File: config.mk
export PLATFORM = asap7
export DESIGN_NAME = reg_file_sb
export DESIGN_NICKNAME = d
export VERILOG_FILES = /design/src/rtl/reg_file_sb_pkg.sv /design/src/rtl/reg_sb_bits.sv /design/src/rtl/reg_file_sb.sv
export SDC_FILE = /design/constraint.sdc
export NUM_CORES = 1
export LEC_CHECK = 0
export BUFFER_PORTS_ARGS = -buffer_cell BUFx2_ASAP7_75t_R
export CORE_ASPECT_RATIO = 1.75
export CORE_MARGIN = 1.2
export CORE_UTILIZATION = 34
export CORNER = TC
export CTS_CLUSTER_SIZE = 20
export DETAILED_ROUTE_END_ITERATION = 12
export GPL_TIMING_DRIVEN = 0
export REMOVE_ABC_BUFFERS = 1
export SETUP_SLACK_MARGIN = 40.0
export SYNTH_ARGS = -nofsm -noshare
export SYNTH_HDL_FRONTEND = slang
export SYNTH_SLANG_ARGS = --single-unit
File: constraint.sdc
# times in ps, capacitances in fF
create_clock -name CLK_WB -period 199 [get_ports CLK_WB]
set_input_delay 19.9 -clock CLK_WB [delete_from_list [all_inputs] [get_ports CLK_WB]]
set_output_delay 19.9 -clock CLK_WB [all_outputs]
set_load 1 [all_outputs]
File: src/rtl/reg_file_sb_pkg.sv
// Shared definitions for the register file / scoreboard slice: default
// geometry and the register indices that decode refers to by name.
package reg_file_sb_pkg;

  localparam int DEF_DATA_W  = 16;
  localparam int DEF_N_REGS  = 8;
  localparam bit DEF_R0_ZERO = 1'b0;

  // Index of the register that may be hardwired to zero.
  localparam int REG_ZERO = 0;

endpackage

File: src/rtl/reg_sb_bits.sv
// Per-register busy scoreboard. An accepted issue marks its destination
// pending; a write-back to that destination clears it. A write-back that finds
// its destination not pending raises a sticky error flag.
//
// Issue handshake (valid/ready): issue_en is the request and issue_ready is the
// grant. A transfer happens only in a cycle where both are high. When
// issue_ready is low, nothing changes and the requester keeps issue_en and
// issue_addr asserted until it is granted. issue_ready may depend
// combinationally on issue_en, issue_addr and the write-back inputs of the
// same cycle.
module reg_sb_bits
  import reg_file_sb_pkg::*;
#(
  parameter int N_REGS  = DEF_N_REGS,
  parameter int ADDR_W  = $clog2(N_REGS),
  parameter bit R0_ZERO = DEF_R0_ZERO
) (
  input  logic              clk,
  input  logic              rst_n,
  // Already qualified by the caller: in range and not the hardwired zero register.
  input  logic              wr_en,
  input  logic [ADDR_W-1:0] wr_addr,
  input  logic              issue_en,
  input  logic [ADDR_W-1:0] issue_addr,
  output logic              issue_ready,
  output logic [N_REGS-1:0] busy_vec,
  output logic              wb_err
);

  logic [N_REGS-1:0] busy_q;
  logic [N_REGS-1:0] busy_d;
  logic              wb_err_q;
  logic              issue_hit;
  logic              issue_busy;
  logic              wr_busy;
  logic              wr_same;
  logic              issue_ok;

  // Look up the pending bits of the issue and write-back destinations.
  // An index outside the file reports no hit.
  always_comb begin
    issue_hit  = 1'b0;
    issue_busy = 1'b0;
    wr_busy    = 1'b0;
    for (int i = 0; i < N_REGS; i++) begin
      if (issue_addr == ADDR_W'(i)) begin
        issue_hit  = 1'b1;
        issue_busy = busy_q[i];
      end
      if (wr_addr == ADDR_W'(i)) begin
        wr_busy = busy_q[i];
      end
    end
    // A result landing in this cycle frees the destination for a new issue.
    wr_same  = wr_en && (wr_addr == issue_addr);
    issue_ok = issue_en && issue_hit && !(issue_busy && !wr_same);
  end

  // Next busy bits: an accepted issue wins over a same-cycle clear.
  always_comb begin
    busy_d = busy_q;
    for (int i = 0; i < N_REGS; i++) begin
      if (issue_ok && (issue_addr == ADDR_W'(i)) && !(R0_ZERO && (i == REG_ZERO))) begin
        busy_d[i] = 1'b1;
      end else if (wr_en && (wr_addr == ADDR_W'(i))) begin
        busy_d[i] = 1'b0;
      end
    end
  end

  // Scoreboard state and the sticky write-back error flag.
  always_ff @(posedge clk or negedge rst_n) begin
    if (!rst_n) begin
      busy_q   <= '0;
      wb_err_q <= 1'b0;
    end else begin
      busy_q <= busy_d;
      if (wr_en && !wr_busy) begin
        wb_err_q <= 1'b1;
      end
    end
  end

  assign issue_ready = issue_ok;
  assign busy_vec    = busy_q;
  assign wb_err      = wb_err_q;

endmodule

File: src/rtl/reg_file_sb.sv
// General register file with one write-back port, two bypassed read ports and
// a per-register busy scoreboard. Also exports a flat image of all registers.
module reg_file_sb
  import reg_file_sb_pkg::*;
#(
  parameter int DATA_W  = DEF_DATA_W,
  parameter int N_REGS  = DEF_N_REGS,
  parameter int ADDR_W  = $clog2(N_REGS),
  parameter bit R0_ZERO = DEF_R0_ZERO
) (
  input  logic                     CLK_WB,
  input  logic                     RESET_N,
  input  logic                     WR_EN,
  input  logic [ADDR_W-1:0]        WR_ADDR,
  input  logic [DATA_W-1:0]        WR_DATA,
  input  logic                     ISSUE_EN,
  input  logic [ADDR_W-1:0]        ISSUE_ADDR,
  output logic                     ISSUE_READY,
  input  logic [ADDR_W-1:0]        RD_ADDR_A,
  output logic [DATA_W-1:0]        RD_DATA_A,
  output logic                     RD_BUSY_A,
  input  logic [ADDR_W-1:0]        RD_ADDR_B,
  output logic [DATA_W-1:0]        RD_DATA_B,
  output logic                     RD_BUSY_B,
  output logic [N_REGS-1:0]        BUSY_VEC,
  output logic                     WB_ERR,
  output logic [N_REGS*DATA_W-1:0] REG_FLAT
);

  logic [DATA_W-1:0] regs_q [N_REGS];
  logic              wr_hit;
  logic              wr_ok;
  logic [DATA_W-1:0] data_a;
  logic [DATA_W-1:0] data_b;
  logic              busy_a;
  logic              busy_b;

  // A write counts only when it targets a real register that is not hardwired to zero.
  always_comb begin
    wr_hit = 1'b0;
    for (int i = 0; i < N_REGS; i++) begin
      if (WR_ADDR == ADDR_W'(i)) begin
        wr_hit = 1'b1;
      end
    end
    wr_ok = WR_EN && wr_hit && !(R0_ZERO && (WR_ADDR == ADDR_W'(REG_ZERO)));
  end

  reg_sb_bits #(
    .N_REGS  (N_REGS),
    .ADDR_W  (ADDR_W),
    .R0_ZERO (R0_ZERO)
  ) u_sb (
    .clk         (CLK_WB),
    .rst_n       (RESET_N),
    .wr_en       (wr_ok),
    .wr_addr     (WR_ADDR),
    .issue_en    (ISSUE_EN),
    .issue_addr  (ISSUE_ADDR),
    .issue_ready (ISSUE_READY),
    .busy_vec    (BUSY_VEC),
    .wb_err      (WB_ERR)
  );

  // Register storage; a write lands at the rising edge and is visible next cycle.
  always_ff @(posedge CLK_WB or negedge RESET_N) begin
    if (!RESET_N) begin
      for (int i = 0; i < N_REGS; i++) begin
        regs_q[i] <= '0;
      end
    end else if (wr_ok) begin
      for (int i = 0; i < N_REGS; i++) begin
        if (WR_ADDR == ADDR_W'(i)) begin
          regs_q[i] <= WR_DATA;
        end
      end
    end
  end

  // Read muxes with same-cycle write-back bypass. An index outside the file
  // reads zero and not pending; a result arriving this cycle reads as ready.
  always_comb begin
    data_a = '0;
    data_b = '0;
    busy_a = 1'b0;
    busy_b = 1'b0;
    for (int i = 0; i < N_REGS; i++) begin
      if (RD_ADDR_A == ADDR_W'(i)) begin
        data_a = regs_q[i];
        busy_a = BUSY_VEC[i];
      end
      if (RD_ADDR_B == ADDR_W'(i)) begin
        data_b = regs_q[i];
        busy_b = BUSY_VEC[i];
      end
    end
    if (wr_ok && (WR_ADDR == RD_ADDR_A)) begin
      data_a = WR_DATA;
      busy_a = 1'b0;
    end
    if (wr_ok && (WR_ADDR == RD_ADDR_B)) begin
      data_b = WR_DATA;
      busy_b = 1'b0;
    end
    if (R0_ZERO && (RD_ADDR_A == ADDR_W'(REG_ZERO))) begin
      data_a = '0;
      busy_a = 1'b0;
    end
    if (R0_ZERO && (RD_ADDR_B == ADDR_W'(REG_ZERO))) begin
      data_b = '0;
      busy_b = 1'b0;
    end
  end

  assign RD_DATA_A = data_a;
  assign RD_DATA_B = data_b;
  assign RD_BUSY_A = busy_a;
  assign RD_BUSY_B = busy_b;

  // Flat debug image: register i at [i*DATA_W +: DATA_W].
  for (genvar g = 0; g < N_REGS; g++) begin : g_flat
    assign REG_FLAT[g*DATA_W +: DATA_W] = regs_q[g];
  end

endmodule

==> results of run 1 <==
-- how the worst max path moves through the flow --
stage	startpoint	to	slack (ps)	cells past startpoint
final	REG_FLAT[46]$_DFFE_PN0P_	RD_DATA_B[14]	-119	6
after global routing	REG_FLAT[46]$_DFFE_PN0P_	RD_DATA_B[14]	-129	6
after CTS	REG_FLAT[46]$_DFFE_PN0P_	RD_DATA_B[14]	-123	6
after detailed placement	RD_ADDR_A[2]	RD_DATA_A[6]	-317	7
after global placement	RD_ADDR_A[2]	RD_DATA_A[6]	-320	7
after floorplan	WR_ADDR[2]	u_sb.busy_vec[1]$_DFFE_PN0P_	-45	5
-- sequential cells by signal, indices dropped and copies added (netlist names) --
register / flops
REG_FLAT: 128
u_sb.busy_vec: 8
u_sb.wb_err: 1
-- cells in the mapped netlist (all sizes together) (6+ instances only) --
| cell type | count | area, um2 |
|---|---|---|
| AND4 | 8 | 0.816 |
| AND3 | 20 | 1.88 |
| OAI22 | 18 | 2.62 |
| OA222 | 6 | 1.05 |
| OR4 | 10 | 1.02 |
| AOI21 | 12 | 1.40 |
| OR3 | 39 | 3.46 |
| OA211 | 50 | 5.83 |
| AO22 | 6 | 0.787 |
| DFFASRHQN | 137 | 51.9 |
| AO32 | 8 | 0.933 |
| AO221 | 15 | 2.19 |
| INV | 161 | 7.10 |
| AO21 | 172 | 15.0 |
| AOI221 | 7 | 1.43 |
| BUF | 81 | 6.87 |
| NAND2 | 49 | 4.34 |
| NOR2 | 58 | 5.07 |
| OA21 | 24 | 2.45 |
| AND2 | 138 | 12.1 |
| OA22 | 13 | 1.90 |
-- worst min-delay path: cells and delay by family --
| family | cells | cell delay [ps] |
|---|---|---|
| AOI/OAI and AO/OA | 1 | 24 |
| buffers and inverters | 2 | 33 |
| and+or+nand+nor | 1 | 22 |
-- area by class of cell --
class | instances | area [um2] | area share, %
Timing Repair Buffer | 405 | 38.8 | 20.5
Tap cell | 192 | 5.60 | 2.96
Clock buffer | 26 | 6.90 | 3.65
Sequential cell | 137 | 51.9 | 27.5
Clock inverter | 4 | 0.321 | 0.170
Multi-Input combinational cell | 688 | 70.3 | 37.2
Inverter | 161 | 9.29 | 4.91
Tie cell | 137 | 5.99 | 3.17
-- cell families after synthesis --
group | after synthesis | share of synthesized area [%]
AO/OA/AOI/OAI | 341 | 27.5
XOR/XNOR | 9 | 1.09
buffers and inverters | 242 | 10.4
flip-flops | 137 | 38.5
other | 1 | 0.0325
AND/OR/NAND/NOR | 335 | 22.4
-- routing by layer --
metal	vias to the layer above	track usage, %	share of wire, %
M1	4417	-	-
M2	7273	26.2	33
M3	1169	26.3	51
M4	149	3.81	13
M5	6	3.28	3.3
M6	0	0	0.075
M7	-	0	0
-- stage by stage --
stage	power, mW	TNS, ps
3_5_place_dp	2.12	-24701
4_1_cts	3.55	-5602
3_3_place_gp	2.11	-37379
6_report	3.67	-5290
2_1_floorplan	1.67	-2081
5_1_grt	3.77	-6359
-- power by group --
group	switching [mW]	internal (mW)
clock	0.383	0.729
combinational	0.673	0.862
sequential	0.141	0.885
total	1.20	2.48
-- repair_timing --
item	CTS	global route
setup endpoints to repair	301	255
setup buffers	105	45
gates resized for setup	311	110
endpoints found under the hold margin	175	0
hold buffers	46	0
pin swaps	76	22
cloned	0	3
==> impl_metrics.json, run 1 <==
{
  "cts_tree": "built",
  "antenna_cells": 0,
  "vias_per_cell": 7.44,
  "required_ps": 179,
  "worstHoldStart": "ISSUE_EN",
  "slowest_delay_ps": 71,
  "postLayoutCoreUtil_pct": 48.8,
  "worst_pin_slew_ps": 186,
  "std_cell_rows": 96,
  "drt_iter0_markers": 276,
  "layout_commonest_cell": "BUFx3",
  "min_to": "u_sb.busy_vec[2]$_DFFE_PN0P_",
  "m4_length_um": 666,
  "path_clk_slew_ps": 12,
  "hpwl_mm": 3.40,
  "min_path_cells": 4,
  "period_minus_slack_ps": 318,
  "leakage_nw": 160,
  "final_cells": 1750,
  "grt_pass1_wl_mm": 7.28,
  "wl_mm": 5.31,
  "post-route-period-util_pct": 160,
  "rsz0062_at_grt": "true",
  "track_usage_pct": 12.3,
  "cp_slowest_cell": "DFFASRHQNx1",
  "setup_viol": 157,
  "dieArea_um2": 501,
  "drv_slew": 0,
  "crit_fanout": 3,
  "reg2reg_to": "u_sb.busy_vec[0]$_DFFE_PN0P_",
  "ir_drop_mv": 8.27,
  "fin_ws_ps": -119,
  "drc": 0,
  "start_kind": "flip-flop",
  "r2r_cells": 7,
  "fillers": 2171,
  "first_global_vias": 11100,
  "cts_sinks": 137,
  "design_area_um2": 189,
  "path_cells": "NAND2x1 > OA211x2 > AO21x1 > OR4x1 > OA21x2 > BUFx3",
  "avgSynthCellArea_um2": 0.127,
  "skew_ps": 0.759,
  "initial_core_util_pct": 34.8,
  "final_nets": 1579,
  "ys_ff_latch": 137,
  "htree_levels": 4,
  "status": "finished with violations",
  "pre_cts_slack_ps": -317,
  "drtPass1Iterations": 4,
  "cp_num_buf_inv": 1,
  "slew_headroom_pct": 41.9,
  "m2_length_mm": 1.74,
  "clock.fmax_mhz": 3140,
  "layout-drive-gt1-share_pct": 51.9,
  "ioPinCount": 204,
  "dp.cells": 1521,
  "clock_path_buffers": 2,
  "syn_area_um2": 135,
  "arrival_ps": 298,
  "grt_max_degree": 59,
  "wire_per_inst_um": 3.04,
  "ff2ff_setup_slack_ps": -39,
  "port_buffers": 203,
  "wl_m3_mm": 2.73,
  "crit_path_end_kind": "output port",
  "failed_checks": "setup timing",
  "placed_area_um2": 156,
  "hold_ws_ps": 5.78,
  "power.density_mw_per_mm2": 19400,
  "cap_violations": 0,
  "synth_seq_area_share_pct": 38.5,
  "via_count": 13000,
  "yosysWarnings": 1,
  "die_y_um": 28.7,
  "die_width_um": 17.4,
  "detail-route-antenna-nets": 0,
  "rr_startpoint": "u_sb.busy_vec[1]$_DFFE_PN0P_",
  "core_area_um2": 388,
  "critPathTopFamily": "compound AO/OA/AOI/OAI gates",
  "final_cell_mix": "BUFx3, AO21x1, DFFASRHQNx1, TIEHIx1, AND2x2",
  "insertion_delay_ps": 80,
  "hold_viol_final": 0,
  "root_buffer": "BUFx8",
  "synth.distinct_cells": 42,
  "worstSetupPathType": "flip-flop to output port",
  "numCtsBuffers": 17,
  "area_growth_pct": 40.4,
  "gp_congestion": 0.583,
  "min_path_type": "input port to flip-flop",
  "grt_overflow": 0,
  "postSynthCellCount": 1065,
  "synth-main-ff-cell": "DFFASRHQNx1",
  "async_flop_share_pct": 100
}
No activity file was read; power rests on OpenSTA's default activity.
==> inputs of run 2 (changes only) <==
--- a/config.mk
+++ b/config.mk
@@ -14,7 +14,7 @@
 export DETAILED_ROUTE_END_ITERATION = 12
 export GPL_TIMING_DRIVEN = 0
 export REMOVE_ABC_BUFFERS = 1
-export SETUP_SLACK_MARGIN = 40.0
+export SETUP_SLACK_MARGIN = 10.0
 export SYNTH_ARGS = -nofsm -noshare
 export SYNTH_HDL_FRONTEND = slang
 export SYNTH_SLANG_ARGS = --single-unit
==> run 2 against run 1 <==
The flow still finishes with violations (setup timing). Flip-flop and latch count unchanged. Global-route usage about the same. Clock skew about the same. Clock power about the same. Count of clock-buffer cells in the layout unchanged. Critical path depth up 1. Worst setup slack worse by 13 ps. Sequential share of layout area up 0.47 points. Critical endpoint is now RD_DATA_B[2]. Combinational power down 3%. Hold slack better by 0.39 ps.
==> impl_metrics.json, run 2 (synthesized netlist as in run 1, its figures left out) <==
{
  "die_width_um": 17.4,
  "rr_startpoint": "u_sb.busy_vec[1]$_DFFE_PN0P_",
  "ff2ff_setup_slack_ps": -39,
  "final_nets": 1555,
  "cts_sinks": 137,
  "drtPass1Iterations": 4,
  "numCtsBuffers": 17,
  "die_y_um": 28.7,
  "cp-startpoint": "RD_ADDR_B[2]",
  "dieArea_um2": 501,
  "hpwl_mm": 3.40,
  "p_comb_share_pct": 41.2,
  "drc": 0,
  "htree_levels": 4,
  "largest_reg_flops": 128,
  "arrival_ps": 311,
  "required_ps": 179,
  "cts_tree": "built",
  "wire_per_inst_um": 3.01,
  "clock.fmax_mhz": 3020,
  "grt_overflow": 0,
  "detail-route-antenna-nets": 0,
  "via_count": 12700,
  "reg2reg_to": "u_sb.busy_vec[0]$_DFFE_PN0P_",
  "root_buffer": "BUFx8",
  "drv_slew": 0,
  "area_growth_pct": 38.0,
  "design_area_um2": 186,
  "period_minus_slack_ps": 331,
  "clock_path_buffers": 2,
  "hold_viol_final": 0,
  "p_switching_mw": 1.18,
  "pwr-share-clk_pct": 30.5,
  "final_cell_mix": "BUFx3, AO21x1, DFFASRHQNx1, TIEHIx1, AND2x2",
  "drt_iter0_markers": 252,
  "leakage_nw": 154,
  "track_usage_pct": 12.2,
  "power.density_mw_per_mm2": 19500,
  "layout-drive-gt1-share_pct": 51.0,
  "min_path_type": "input port to flip-flop",
  "grt_pass1_wl_mm": 7.25,
  "p_sw_share_pct": 32.6,
  "worst_pin_slew_ps": 191,
  "post-route-period-util_pct": 166,
  "crit_fanout": 58,
  "ioPinCount": 204,
  "setup_viol": 161,
  "ir_drop_mv": 8.34,
  "placed_area_um2": 156,
  "pre_cts_slack_ps": -317,
  "slew_headroom_pct": 40.2,
  "std_cell_rows": 96,
  "failed_checks": "setup timing",
  "rsz0062_at_grt": "true",
  "skew_ps": 0.768,
  "initial_core_util_pct": 34.8,
  "crit_path_end_kind": "output port",
  "p_int_mw": 2.45,
  "wl_mm": 5.20,
  "fin_tns_setup_ps": -5340,
  "fin_ws_ps": -132,
  "path_clk_slew_ps": 12,
  "worstSetupPathType": "input port to output port",
  "sequentialPowerShare_pct": 28.2,
  "first_global_vias": 11000,
  "gp_congestion": 0.583,
  "vias_per_cell": 7.36,
  "port_buffers": 203,
  "grt_max_degree": 59,
  "r2r_cells": 7,
  "start_kind": "input port",
  "critical_path.endpoint": "RD_DATA_B[2]",
  "layout_commonest_cell": "BUFx3",
  "antenna_cells": 0,
  "core_area_um2": 388,
  "fillers": 2189,
  "insertion_delay_ps": 80,
  "cap_violations": 0,
  "status": "finished with violations"
}
## run 2: layer usage
layer / routed length, um / vias to the layer above / global-route usage [%]
M5: 165 / 0 / 3.27
M1: - / 4363 / -
M6: 0 / 0 / 0
M3: 2650 / 1108 / 26.3
M2: 1730 / 7082 / 25.9
M7: 0 / - / 0
M4: 642 / 151 / 3.95
## run 2: stage by stage
stage / util, % / power [mW] / hold slack [ps] / std cells
finish: 48.0 / 3.63 / 6.17 / 1726
global route: 48.0 / 3.74 / 4.54 / 1726
CTS: 46.8 / 3.54 / 2.42 / 1696
detailed placement: 40.2 / 2.12 / 44.7 / 1521
global placement: 39.8 / 2.11 / 58.7 / 1515
floorplan: - / 1.67 / -1.26 / 1120
## run 2: critical path, cell delays in order
cell and delay [ps]:
BUFx6f 27, AND2x2 74, AO22x1 41, AO221x1 32
AO221x1 29, AO21x1 23, BUFx3 19
## run 2: how the worst min path moves through the flow
stage	from	end	slack, ps	cells after the start
6_report	ISSUE_EN	u_sb.busy_vec[2]$_DFFE_PN0P_	6	4
5_1_grt	ISSUE_EN	u_sb.busy_vec[2]$_DFFE_PN0P_	5	4
2_1_floorplan	RESET_N	REG_FLAT[0]$_DFFE_PN0P_	-1	0
3_5_place_dp	RESET_N	REG_FLAT[23]$_DFFE_PN0P_	45	1
3_3_place_gp	WR_DATA[6]	REG_FLAT[86]$_DFFE_PN0P_	59	2
4_1_cts	ISSUE_ADDR[1]	u_sb.busy_vec[4]$_DFFE_PN0P_	2	4
## run 2: final cells by class
class | count | area (um2) | share of cell area [%]
well taps | 192 | 5.60 | 3.01
multi-input cells | 685 | 69.7 | 37.5
repair buffers | 384 | 36.3 | 19.5
inverters | 161 | 9.23 | 4.96
tie cells | 137 | 5.99 | 3.22
flip-flops and latches | 137 | 51.9 | 27.9
clock buffers | 26 | 6.90 | 3.71
clock inverters | 4 | 0.321 | 0.172
## run 2: power by group through the flow
stage | Clock [mW] | Combinational [mW] | Sequential (mW)
after floorplan | 0 | 0.649 | 1.02
after global routing | 1.14 | 1.57 | 1.03
after CTS | 1.11 | 1.41 | 1.02
after detailed placement | 0 | 1.07 | 1.05
final | 1.11 | 1.50 | 1.03
after global placement | 0 | 1.06 | 1.05
## run 2: what timing repair did
action | in CTS | in global routing
hold endpoints to repair | 175 | 0
resized for setup | 291 | 104
pin swaps | 75 | 19
endpoints found under the setup margin | 289 | 219
hold buffers | 44 | 0
setup buffers | 103 | 40
==> inputs of run 3 (changes only) <==
--- a/config.mk
+++ b/config.mk
@@ -8,11 +8,12 @@
 export BUFFER_PORTS_ARGS = -buffer_cell BUFx2_ASAP7_75t_R
 export CORE_ASPECT_RATIO = 1.75
 export CORE_MARGIN = 1.2
-export CORE_UTILIZATION = 34
+export CORE_UTILIZATION = 52
 export CORNER = TC
 export CTS_CLUSTER_SIZE = 20
 export DETAILED_ROUTE_END_ITERATION = 12
 export GPL_TIMING_DRIVEN = 0
+export PLACE_DENSITY = 0.8
 export REMOVE_ABC_BUFFERS = 1
 export SETUP_SLACK_MARGIN = 10.0
 export SYNTH_ARGS = -nofsm -noshare
==> run 3 against run 2 <==
The run still ends with setup timing unresolved. Worst setup slack lost 1.8 ps. Critical path type is now flip-flop to output port. Combinational power hardly changed. Via count is 3.2% higher. Count of clock-buffer cells in the layout decreased by 7. Critical path depth is 1 lower. Largest power group unchanged. Utilization up 23 points. Global-route usage grew 4.0 points. Register-to-register slack better by 2 ps. Die area down 31%.
==> impl_metrics.json, run 3 (synthesized netlist as in run 1, its figures left out) <==
{
  "grt_overflow": 0,
  "wl_mm": 4.80,
  "power.density_mw_per_mm2": 18100,
  "min_to": "u_sb.busy_vec[5]$_DFFE_PN0P_",
  "failed_checks": "setup timing",
  "insertion_delay_ps": 89,
  "min_path_type": "input port to flip-flop",
  "cts_tree": "built",
  "wire_per_inst_um": 2.82,
  "final_cells": 1701,
  "reg2reg_to": "u_sb.wb_err$_DFFE_PN0P_",
  "fin_tns_setup_ps": -7014,
  "cp-startpoint": "REG_FLAT[123]$_DFFE_PN0P_",
  "fin_total_pwr_mw": 3.29,
  "clock.fmax_mhz": 3000,
  "layout_commonest_cell": "BUFx3",
  "vias_per_cell": 7.71,
  "hold_ws_ps": 2.81,
  "ioPinCount": 204,
  "drv_slew": 0,
  "die_y_um": 23.7,
  "via_count": 13100,
  "worst_pin_slew_ps": 173,
  "arrival_ps": 313,
  "largest_reg_flops": 128,
  "cap_violations": 0,
  "slew_headroom_pct": 46.0,
  "ir_drop_mv": 6.95,
  "root_buffer": "BUFx4",
  "numCtsBuffers": 17,
  "cp_slowest_cell": "DFFASRHQNx1",
  "final_nets": 1564,
  "drt_iter0_markers": 365,
  "fin_ws_ps": -134,
  "critPathTopFamily": "compound AO/OA/AOI/OAI gates",
  "cts_sinks": 137,
  "drc": 0,
  "crit_path_end_kind": "output port",
  "detail-route-antenna-nets": 0,
  "r2r_cells": 7,
  "antenna_cells": 0,
  "ff2ff_setup_slack_ps": -37,
  "initial_core_util_pct": 52.9,
  "track_usage_pct": 16.2,
  "slowest_delay_ps": 72,
  "final_cell_mix": "BUFx3, AO21x1, DFFASRHQNx1, TIEHIx1, AND2x2",
  "area_growth_pct": 35.0,
  "cp_num_buf_inv": 1,
  "core_area_um2": 255,
  "dieArea_um2": 345,
  "post-route-period-util_pct": 167,
  "worstSetupPathType": "flip-flop to output port",
  "port_buffers": 203,
  "die_width_um": 14.6,
  "grt_pass1_wl_mm": 6.75,
  "status": "finished with violations",
  "required_ps": 179,
  "hold_viol_final": 0,
  "htree_levels": 4,
  "hpwl_mm": 3.00,
  "drtPass1Iterations": 6,
  "fillers": 1296,
  "dp.cells": 1485,
  "skew_ps": 5.39,
  "grt_max_degree": 59,
  "gp_congestion": 0.603,
  "std_cell_rows": 78,
  "first_global_vias": 11400,
  "period_minus_slack_ps": 333,
  "setup_viol": 181,
  "path_clk_slew_ps": 16,
  "layout-drive-gt1-share_pct": 51.1,
  "path_cells": "NAND2x1 > OA211x2 > AO21x1 > OR4x1 > OA21x2 > BUFx3",
  "min_path_cells": 4,
  "regArea_um2": 51.9,
  "clock_path_buffers": 2,
  "leakage_nw": 148,
  "multi_input_area_um2": 69.4,
  "crit_fanout": 3,
  "rsz0062_at_grt": "true",
  "worstHoldStart": "ISSUE_ADDR[0]",
  "start_kind": "flip-flop",
  "rr_startpoint": "u_sb.busy_vec[1]$_DFFE_PN0P_"
}
[run 3: cell count changes in the layout (fill, tap and decap cells not counted), moves of 4 or more]
| cell | previous run | this run |
|---|---|---|
| BUFx16f | 16 | 0 |
| BUFx8 | 5 | 1 |
| INVx5 | 2 | 6 |
| INVx3 | 10 | 14 |
| BUFx2 | 70 | 88 |
| BUFx6f | 45 | 35 |
| BUFx10 | 7 | 20 |
[run 3: stage by stage]
step / setup slack [ps] / util (%) / instance area [um2]
floorplan: -45.2 / - / 134
global placement: -300 / 60.1 / 153
global route: -140 / 71.4 / 182
detailed placement: -300 / 60.8 / 155
CTS: -131 / 69.3 / 177
finish: -134 / 71.4 / 182
[run 3: worst max-delay path by stage]
stage                                   end  slack (ps)  depth (start not counted)
6_report                      RD_DATA_A[11]        -134                          6
4_1_cts                       RD_DATA_A[11]        -131                          6
2_1_floorplan  u_sb.busy_vec[1]$_DFFE_PN0P_         -45                          5
3_3_place_gp                   RD_DATA_A[6]        -300                          7
5_1_grt                       RD_DATA_A[11]        -140                          6
3_5_place_dp                   RD_DATA_A[6]        -300                          7
[run 3: layout make-up]
cell class | instances | share of cell area, %
clock buffer | 19 | 2.06
multi-input combinational | 686 | 38.2
clock inverter | 13 | 0.633
inverter | 161 | 4.91
tie | 137 | 3.29
sequential | 137 | 28.5
timing repair buffer | 392 | 19.9
tap | 156 | 2.50
[run 3: where the power goes]
| group | switching (mW) | internal [mW] | total [mW] |
|---|---|---|---|
| logic | 0.659 | 0.823 | 1.48 |
| registers | 0.141 | 0.882 | 1.02 |
| clock network | 0.367 | 0.421 | 0.788 |
[run 3: what timing repair did]
action                     in CTS  in global routing
hold endpoints to repair      171                 11
hold buffers                   60                  2
setup endpoints to repair     261                207
pin swaps                      77                 21
resized for setup             252                112
setup buffers                  89                 37
cloned                          0                  1
[run 3: worst register-to-register path, stage by stage, from the launching register on]
cell and delay (ps):
DFFASRHQNx1 67, BUFx3 28, BUFx6f 21, AND2x4 21
AO21x1 21, OR3x1 29, AND4x1 19, AO21x1 21
[run 3: metal layers]
metal | vias up | track usage, % | routed length [um]
M7 | - | 0 | 0
M6 | 0 | 0 | 0
M5 | 4 | 6.11 | 257
M4 | 265 | 4.59 | 803
M3 | 1630 | 36.5 | 2530
M2 | 6821 | 31.5 | 1210
M1 | 4387 | - | -
